`src/rtl/la_readout_sequencer.sv`:
```
// Logic-analyzer dump: header word, then samples 0..cnt-1 read from RAM; RD_LAT+2 cycles per sample.
// valid/ready output holds a word until accepted; abort ends the dump via FIN without out_last.
module la_readout_sequencer #(
  parameter int          DEPTH   = 32,
  parameter int          AW      = 5,
  parameter int          RD_LAT  = 1,
  parameter logic [15:0] HDR_TAG = 16'hA55A
) (
  input  logic          clk,
  input  logic          reset,
  input  logic          start,
  input  logic          abort,
  input  logic [7:0]    la_status,
  output logic [AW-1:0] la_ai,
  input  logic [31:0]   la_dout,
  output logic [31:0]   out_data,
  output logic          out_valid,
  input  logic          out_ready,
  output logic          out_last,
  output logic          busy,
  output logic          done
);

  typedef enum logic [2:0] {
    S_IDLE, S_HDR, S_RADDR, S_RWAIT, S_PUSH, S_FIN
  } state_t;

  localparam logic [1:0]  LAT     = RD_LAT[1:0];
  localparam logic [AW:0] DEPTH_C = DEPTH[AW:0];
  localparam logic [AW:0] ONE     = {{AW{1'b0}}, 1'b1};

  state_t      r_state;
  state_t      w_next;
  logic [AW:0] r_cnt;
  logic [AW:0] r_index;
  logic [7:0]  r_status;
  logic [1:0]  r_wait;
  logic [31:0] r_data;
  logic [AW:0] w_snap;
  logic        w_hs;
  logic        w_last_idx;

  // Index is one bit wider than the address so a full buffer ends at DEPTH-1 without wrapping.
  assign la_ai      = r_index[AW-1:0];
  assign w_last_idx = (r_index == (r_cnt - ONE));
  assign w_hs       = out_valid & out_ready;

  always_comb begin
    w_snap = (AW+1)'(la_status[5:0]);
    if (int'(la_status[5:0]) > DEPTH) begin
      w_snap = DEPTH_C;
    end
  end

  always_comb begin
    out_valid = (r_state == S_HDR) || (r_state == S_PUSH);
    out_last  = ((r_state == S_HDR) && (r_cnt == '0)) ||
                ((r_state == S_PUSH) && w_last_idx);
    out_data  = (r_state == S_HDR) ? {HDR_TAG, 8'h00, r_status} : r_data;
    busy      = (r_state != S_IDLE) && (r_state != S_FIN);
    done      = (r_state == S_FIN);
  end

  always_ff @(posedge clk or negedge reset) begin
    if (!reset) begin
      r_state <= S_IDLE;
    end else begin
      r_state <= w_next;
    end
  end

  // Abort wins over a same-cycle handshake: the offered word is treated as not taken.
  always_comb begin
    w_next = r_state;
    unique case (r_state)
      S_IDLE:  if (start) w_next = S_HDR;
      S_HDR: begin
        if (abort)     w_next = S_FIN;
        else if (w_hs) w_next = (r_cnt == '0) ? S_FIN : S_RADDR;
      end
      S_RADDR: begin
        if (abort) w_next = S_FIN;
        else       w_next = (LAT == 2'd0) ? S_PUSH : S_RWAIT;
      end
      S_RWAIT: begin
        if (abort)                w_next = S_FIN;
        else if (r_wait == 2'd1)  w_next = S_PUSH;
      end
      S_PUSH: begin
        if (abort)     w_next = S_FIN;
        else if (w_hs) w_next = w_last_idx ? S_FIN : S_RADDR;
      end
      S_FIN:   w_next = S_IDLE;
      default: w_next = S_IDLE;
    endcase
  end

  always_ff @(posedge clk or negedge reset) begin
    if (!reset) begin
      r_cnt    <= '0;
      r_index  <= '0;
      r_status <= '0;
      r_wait   <= '0;
      r_data   <= '0;
    end else begin
      unique case (r_state)
        S_IDLE: begin
          if (start) begin
            r_cnt    <= w_snap;
            r_status <= la_status;
          end
        end
        S_HDR: begin
          if (w_hs && !abort) r_index <= '0;
        end
        S_RADDR: begin
          r_wait <= LAT;
          if (LAT == 2'd0) r_data <= la_dout;
        end
        S_RWAIT: begin
          r_wait <= r_wait - 2'd1;
          if (r_wait == 2'd1) r_data <= la_dout;
        end
        S_PUSH: begin
          if (w_hs && !abort && !w_last_idx) r_index <= r_index + ONE;
        end
        default: begin
        end
      endcase
    end
  end

endmodule

```
`config.mk`:
```
export PLATFORM = asap7
export DESIGN_NAME = la_readout_sequencer
export DESIGN_NICKNAME = d
export VERILOG_FILES = /design/src/rtl/la_readout_sequencer.sv
export SDC_FILE = /design/constraint.sdc
export NUM_CORES = 1
export LEC_CHECK = 0
export BUFFER_PORTS_ARGS = -buffer_cell BUFx3_ASAP7_75t_R
export CAP_MARGIN = 20
export CELL_PAD_IN_SITES_DETAIL_PLACEMENT = 1
export CELL_PAD_IN_SITES_GLOBAL_PLACEMENT = 2
export CORE_MARGIN = 2
export CORE_UTILIZATION = 25
export CORNER = WC
export DETAILED_ROUTE_END_ITERATION = 16
export HOLD_SLACK_MARGIN = 3.0
export PLACE_DENSITY = 0.74
export SETUP_SLACK_MARGIN = 20.0
export SYNTH_ARGS = -nofsm -noshare
export SYNTH_HDL_FRONTEND = slang
export SYNTH_SLANG_ARGS = --single-unit
export TNS_END_PERCENT = 20
```
`constraint.sdc`:
```
# times in ps, capacitances in fF
create_clock -name clk -period 660 [get_ports clk]
set_clock_uncertainty 15 [all_clocks]
set_input_delay 132 -clock clk [delete_from_list [all_inputs] [get_ports clk]]
set_output_delay 132 -clock clk [all_outputs]
set_load 2 [all_outputs]
```
## Word level (Yosys, flattened, before mapping)

Index checks and enable logic that the tools add are counted.

| word-level totals | value |
|---|---|
| register bits after elaboration | 57 |
| output and inout port bits | 41 |
| word-level logic and storage cells | 60 |

| operators by class | value |
|---|---|
| bitwise gates (word level) | 1 |
| muxes and demuxes | 17 |
| eq/ne operators | 14 |
| reductions and logical operators | 18 |
| add/subtract/negate cells | 3 |
| $lt $le $gt $ge | 1 |

Operator list:

| kind | count |
|---|---|
| 32-bit 2-to-1 mux | 1 |
| 3-bit 2-to-1 mux | 10 |
| 6-bit 2-to-1 mux | 3 |
| 3-bit case mux with 5 select lines | 1 |
| 3-bit inequality test, second input constant | 4 |
| 6-bit case mux with 2 select lines | 1 |
| 6-bit by 1-bit adder with 6-bit output, second input constant | 1 |
| 3-bit by 2-bit == test with 1-bit output, second input constant | 2 |
| 3-bit == test, second input constant | 2 |
| 6-bit == test | 1 |
| 6-bit greater-than comparator, second input constant | 1 |
| 6-bit logical NOT | 1 |
| 6-bit by 1-bit subtractor with 6-bit output, second input constant | 1 |
| 1-bit logical AND | 5 |
| 2-bit by 1-bit inequality test with 1-bit output, second input constant | 2 |
| 2-bit case mux with 2 select lines | 1 |
| 2-bit AND reduction | 2 |
| 4-bit AND reduction | 1 |
| 2-bit nonzero test | 2 |
| 3-bit by 1-bit == test with 1-bit output, second input constant | 1 |
| 3-bit logical NOT | 1 |
| 3-bit AND reduction | 1 |
| 3-bit nonzero test | 1 |
| 2-bit by 1-bit == test with 1-bit output, second input constant | 1 |
| 5 further kinds | 7 |

## Depth between registers and ports, before layout

Gate-level depths: netlist of the first run.

| depth | value |
|---|---|
| depth after elaboration | 7 |
| mapped depth | 8 |
| gate-level depth less buffers | 6 |

## Worst setup path after synthesis of the first run

OpenSTA, ideal clock, no wires.

| timing path | value |
|---|---|
| path type | register to output |
| start point | register r_cnt[2] |
| end point | output port out_last |
| arrival time | 392.3 ps |
| path buffers | 1 |
| setup slack | 120.7 ps |
| cell stages (with the launch flop) | 7 |
| path through | DFFASRHQNx1 -> AND5x1 -> OR2x2 -> AO32x2 -> NOR2x1 -> AO32x1 -> BUFx2 |

| between the ends | value |
|---|---|
| longest elaborated chain between the ends | 4 |
| elaborated cells on any way between the ends | 6 |

RTL lines:

| what | RTL line | source |
|---|---|---|
| from (decl) | 34 | `logic [AW:0] r_cnt;` |
| from (signal assigned) | 109 | `r_cnt <= w_snap;` |
| 6-bit by 1-bit subtractor with 6-bit output | 45 | `assign w_last_idx = (r_index == (r_cnt - ONE));` |
| 6-bit == test | 45 |  |
| 1-bit logical AND | 58 | `((r_state == S_PUSH) && w_last_idx);` |
| 1-bit logical OR (*) | 57 | `out_last = ((r_state == S_HDR) && (r_cnt == '0)) \|\|` |
| to (decl) | 19 | `output logic out_last,` |

Mark *: on every way between the ends. The rest lies on a longest branch, timed or not.

## Worst setup path in the final report of the first run

Same ends and word-level chain as after synthesis.

==> impl_metrics.tcl, run 1 <==
set metrics [dict create \
    status "finished clean" \
    gp_congestion 0.5711 \
    power.density_nw_per_um2 8528 \
    cts_tree "built" \
    crit_cells 7 \
    rsz0062_at_grt "true" \
    clockBufferDepth 2 \
    io_pins 86 \
    drcViolationCount 0 \
    die_y_um 17.52 \
    tightest_slew_ps 223.2 \
    cts_hold_buf 0 \
    cts-htree-levels 2 \
    slew-limit-headroom 0.3025 \
    combinationalPowerShare 0.590 \
    drive_above_1_share 0.3863 \
    area_delta_synth_final_pct 29.81 \
    viasPerCell 6.066 \
    worstReg2RegStart "r_state[2]$_DFFE_PN0P_" \
    period_minus_slack_ps 633.5 \
    num_antenna_cells 0 \
    drt_iter0_markers 80 \
    holdCritPathClass "input pin to async pin" \
    drtPass1Iterations 4 \
    crit_family "compound AO/OA/AOI/OAI gates" \
    fin_crit_sh 0.9599 \
    crit_path_start_kind "register" \
    dieArea_sq_um 307.1 \
    syn_inst 326 \
    end_kind "primary output" \
    clock_sinks 56 \
    avgSynthCellArea_sq_um 0.1403 \
    place_ws_ps 99.74 \
    grt_pass1_vias 3250 \
    crit_arrival_ps 487 \
    start_util 0.2570 \
    finalSetupViolCount 0 \
    hold_viol_final 0 \
    switchingPower_mw 0.2005 \
    maxCapViolCount 0 \
    portBuffers 85 \
    yosys.cell_types.count 27 \
    track_usage 0.04603 \
    synth-main-ff-cell "DFFASRHQNx1" \
    clk_latency_ps 90 \
    timing.hold.ws_ps 44.46 \
    die_x_um 17.52 \
    yosysWarnings 1 \
    final_area_sq_um 59.36 \
    cp_max_fo 3 \
    grt_pass1_wl_mm 1.784 \
    crit_path_end "out_last" \
    leakage_nw 577.2 \
    dpl_cell_area_sq_um 57.18 \
    syn-cell-area_sq_um 45.72 \
    ys_seq_area_frac 0.4643 \
    overflow 0 \
    cp.required_ps 513 \
    path_clk_slew_ps 50 \
    max_stage_delay_ps 101 \
    cpMaxStageDelayCell "DFFASRHQNx1" \
    clkPwrFrac 0.089 \
    p_seq_frac 0.321 \
    core_sq_um 177.9 \
    synth_area_leaders "DFFASRHQNx1, NAND2x1, OA21x2, NOR2x1, AO21x1" \
    crit_start "r_cnt[2]$_DFFE_PN0P_" \
    irDropWorstVdd_mv 1.546 \
    routed_wl_mm 1.171 \
    synthArstFlopShare 1.000 \
    dp_hpwl_um 886.9 \
    tns_ps 0 \
    synth_largest_area_cell "DFFASRHQNx1" \
    synth.most_common_cell "DFFASRHQNx1" \
    routedWlPerCell_um 2.076 \
    synth_seq_cells 56 \
    regToRegSetupSlack_ps 143 \
    finish.utilization 0.3337 \
    vias 3421 \
    rr_worst_depth 6 \
    max_freq_mhz 1578 \
    yosysTopAreaCellShare 0.4643 \
    worstReg2RegEnd "r_data[5]$_DFFE_PN0P_" \
    layout.nets 510 \
    synth_common_cells "DFFASRHQNx1, NAND2x1, OA21x2" \
    slew_violations 0 \
    path_cells "BUFx3 > XOR2x2 > OR4x1 > AO32x2 > NOR2x2 > AO32x1 > BUFx3" \
    swShare 0.3960 \
    crit_top_cell "BUFx3" \
    path_class "register to primary output" \
    crit_buf_inv 2 \
    setup_slack_ps 26.45 \
    cts_buffers 5 \
    fp-row-count 49 \
    cts-root-buf "BUFx4" \
    p_int_mw 0.3052 \
    ant_nets 0 \
    grt_start_max_net_pins 65 \
]
metal layers:
metal  vias to the layer above  GRT usage  wire [um]
M7                           -          0          0
M6                           0          0          0
M5                           0    0.01516         45
M4                          45    0.03957        178
M3                         196    0.08196        511
M2                        1890    0.09158        435
M1                        1290          -          -
flip-flops by register name, indices dropped and copies added (netlist names):
register	count
r_data	32
r_cnt	6
r_wait	2
r_index	6
r_state	3
r_status	7
power by group through the flow:
stage	clock network, mW	registers [mW]	logic, mW
final	0.0452	0.162	0.299
after global routing	0.0486	0.166	0.316
after CTS	0.0466	0.163	0.296
after detailed placement	0	0.166	0.289
after global placement	0	0.166	0.287
after floorplan	0	0.159	0.214
cell usage in the layout (no fill, tap or decap), types with 4 or more instances in the layout:
cell type | synthesis | final
INVx1 | 24 | 24
AND3x1 | 12 | 11
OR3x1 | 10 | 9
OA211x2 | 4 | 4
TIEHIx1 | 1 | 56
BUFx3 | 1 | 87
NOR2x1 | 30 | 29
DFFASRHQNx1 | 56 | 56
AO21x1 | 23 | 23
AOI21x1 | 10 | 10
OA21x2 | 41 | 41
BUFx4 | 0 | 5
AND2x2 | 10 | 10
NAND2x1 | 49 | 49
BUFx2 | 24 | 13
OR4x1 | 5 | 5
AND4x1 | 4 | 4
worst min-delay path by stage:
stage / start / endpoint / slack [ps]
2_1_floorplan: reset / r_cnt[0]$_DFFE_PN0P_ / 89
3_3_place_gp: r_data[19]$_DFFE_PN0P_ / r_data[19]$_DFFE_PN0P_ / 92
3_5_place_dp: r_data[29]$_DFFE_PN0P_ / r_data[29]$_DFFE_PN0P_ / 91
4_1_cts: la_status[6] / r_status[6]$_DFFE_PN0P_ / 44
5_1_grt: la_dout[24] / r_data[24]$_DFFE_PN0P_ / 40
6_report: reset / r_state[1]$_DFFE_PN0P_ / 44
cell families after synthesis:
| logic type | count (synthesis) | share of synthesized area |
|---|---|---|
| AO/OA/AOI/OAI | 86 | 0.1958 |
| XOR/XNOR | 9 | 0.03253 |
| buffers and inverters | 49 | 0.06314 |
| flip-flops | 56 | 0.4643 |
| other | 1 | 0.0009566 |
| AND/OR/NAND/NOR | 125 | 0.2433 |
final cells by class:
| cell class | count | area, sq um |
|---|---|---|
| Fill cell | 998 | 118.5 |
| Multi-Input combinational cell | 220 | 21.83 |
| Sequential cell | 56 | 21.23 |
| Timing Repair Buffer | 102 | 8.821 |
| Tap cell | 98 | 2.858 |
| Tie cell | 56 | 2.449 |
| Inverter | 24 | 1.050 |
| Clock buffer | 6 | 0.7144 |
| Clock inverter | 2 | 0.4082 |
metrics by stage:
step / total power, mW / std cells
after floorplan: 0.3724 / 381
after global placement: 0.4522 / 546
after CTS: 0.5056 / 557
final: 0.5062 / 564
after global routing: 0.5302 / 564
after detailed placement: 0.4545 / 546
what timing repair did:
action                     4_1_cts  5_1_grt
setup buffers                    3        7
resized for setup                3        3
setup endpoints to repair       17       24
pin swaps                        0        4
Power figures use the tool's default switching activity.
==> inputs of run 2 (changes only) <==
==> constraint.sdc (replaced) <==
# times in ps, capacitances in fF
create_clock -name clk -period 660 [get_ports clk]
set_clock_uncertainty 15 [all_clocks]
set_input_delay 165 -clock clk [delete_from_list [all_inputs] [get_ports clk]]
set_output_delay 165 -clock clk [all_outputs]
set_load 2 [all_outputs]
==> run 2 against run 1 <==
- flip-flop and latch count did not move
- clock power fell by 11%
- combinational power barely moved
- non-clock buffer count did not move
- first-iteration DRC count fell by 6.3%
- final cell count did not move
- largest cell class unchanged
- sequential share of layout area rose by 0.11 points
- wire length fell by 0.77%
- die area did not move
- maximum frequency fell by 3.9%
==> impl_metrics.tcl, run 2 (synthesis results as in run 1) <==
set metrics [dict create \
    status "finished clean" \
    max_freq_mhz 1516 \
    drcViolationCount 0 \
    die_x_um 17.52 \
    vias 3389 \
    cts_buffers 5 \
    grt_pass1_wl_mm 1.796 \
    drt-m2-wl_um 443 \
    reg.largest.list "r_data x32, r_status x7" \
    layout.nets 510 \
    tightest_slew_ps 246.6 \
    route.m3.wl_um 487 \
    path_cells "BUFx6f > XOR2x2 > OR4x1 > AO32x2 > NOR2x2 > AO32x1 > BUFx3" \
    drtPass1Iterations 3 \
    slew_violations 0 \
    setup_slack_ps 0.4867 \
    num_antenna_cells 0 \
    max_stage_delay_ps 102 \
    power.density_nw_per_um2 8503 \
    maxCapViolCount 0 \
    crit_path_start_kind "register" \
    fin_crit_sh 0.9993 \
    grt_pass1_vias 3216 \
    dp_cells 547 \
    largest_register_ffs 32 \
    period_minus_slack_ps 659.5 \
    end_kind "primary output" \
    cp.required_ps 480 \
    slew-limit-headroom 0.2295 \
    ant_nets 0 \
    grt_start_max_net_pins 65 \
    clock_sinks 56 \
    crit_arrival_ps 480 \
    dp_hpwl_um 884.9 \
    area_delta_synth_final_pct 29.43 \
    regMostFlops "r_data" \
    finalSetupViolCount 0 \
    holdCritPathClass "input pin to register" \
    clk_latency_ps 89 \
    track_usage 0.04612 \
    overflow 0 \
    cpMaxStageDelayCell "DFFASRHQNx1" \
    crit_buf_inv 2 \
    routed_wl_mm 1.162 \
    irDropWorstVdd_mv 1.396 \
    routedWlPerCell_um 2.060 \
    layout.cells.most_common "BUFx3" \
    portBuffers 85 \
    cts_tree "built" \
    clockBufferDepth 2 \
    gp_congestion 0.5755 \
    path_class "register to primary output" \
    leakage_nw 576.5 \
    die_y_um 17.52 \
    tns_ps 0 \
    cp_max_fo 6 \
    crit_family "flip-flops" \
    layout_common_cells "BUFx3, DFFASRHQNx1, TIEHIx1, NAND2x1, OA21x2" \
    cts-htree-levels 2 \
    cts_hold_buf 0 \
    io_pins 86 \
    hold_viol_final 0 \
    cts-root-buf "BUFx4" \
    drive_above_1_share 0.3884 \
    rsz0062_at_grt "true" \
    path_clk_slew_ps 48 \
    core_sq_um 177.9 \
    place_ws_ps 63.76 \
    fp-row-count 49 \
    drt_iter0_markers 75 \
    viasPerCell 6.009 \
    wl_m4_um 178 \
    finalNonFillerCells 564 \
    dieArea_sq_um 307.1 \
    finalPower_mw 0.5032 \
    start_util 0.2570 \
]
-- run 2: routing by layer --
metal / GRT usage / share of wire
M2: 0.09640 / 0.38
M3: 0.07658 / 0.42
M4: 0.04034 / 0.15
M5: 0.01661 / 0.046
M6: 0 / 0
M7: 0 / 0
-- run 2: path summary, 6_finish.rpt --
kind / startpoint / end / slack (ps) / cells past startpoint
setup / recovery: r_cnt[2]$_DFFE_PN0P_ / out_last / 0.5 / 7
hold / removal: la_status[6] / r_status[6]$_DFFE_PN0P_ / 82 / 2
setup reg to reg: r_state[1]$_DFFE_PN0P_ / r_data[6]$_DFFE_PN0P_ / 129 / 6
hold reg to reg: r_data[25]$_DFFE_PN0P_ / r_data[25]$_DFFE_PN0P_ / 91 / 2
max in group asynchronous: reset / r_index[2]$_DFFE_PN0P_ / 402 / 2
min in group asynchronous: reset / r_data[31]$_DFFE_PN0P_ / 94 / 1
-- run 2: repair_timing --
action | in CTS | in global routing
setup buffers | 7 | 2
resized for setup | 7 | 0
setup endpoints to repair | 24 | 18
pin swaps | 3 | 1
-- run 2: area by class of cell --
class / count / area [sq um]
inverters: 24 / 1.064
multi-input cells: 220 / 21.93
repair buffers: 102 / 8.879
clock buffers: 6 / 0.5832
well taps: 98 / 2.858
clock inverters: 2 / 0.1895
tie cells: 56 / 2.449
flip-flops and latches: 56 / 21.23
fillers: 1039 / 118.7
-- run 2: worst register-to-register path, stage delays in order, from the launching register on --
cell	delay, ps
DFFASRHQNx1	124
BUFx2	57
OR3x1	69
OR3x1	57
BUFx6f	47
NAND2x1	98
OA21x2	39
-- run 2: per-stage QoR --
step	hold slack, ps	utilization	cell area, sq um
after floorplan	89.01	-	48.13
after global placement	91.91	0.3219	57.27
after detailed placement	92.19	0.3219	57.27
after CTS	78.16	0.3319	59.03
after global routing	73.55	0.3327	59.18
final	81.88	0.3327	59.18
-- run 2: power by group --
group / internal (mW) / switching (mW)
clock network: 0.0134 / 0.0268
logic: 0.163 / 0.138
registers: 0.127 / 0.0350
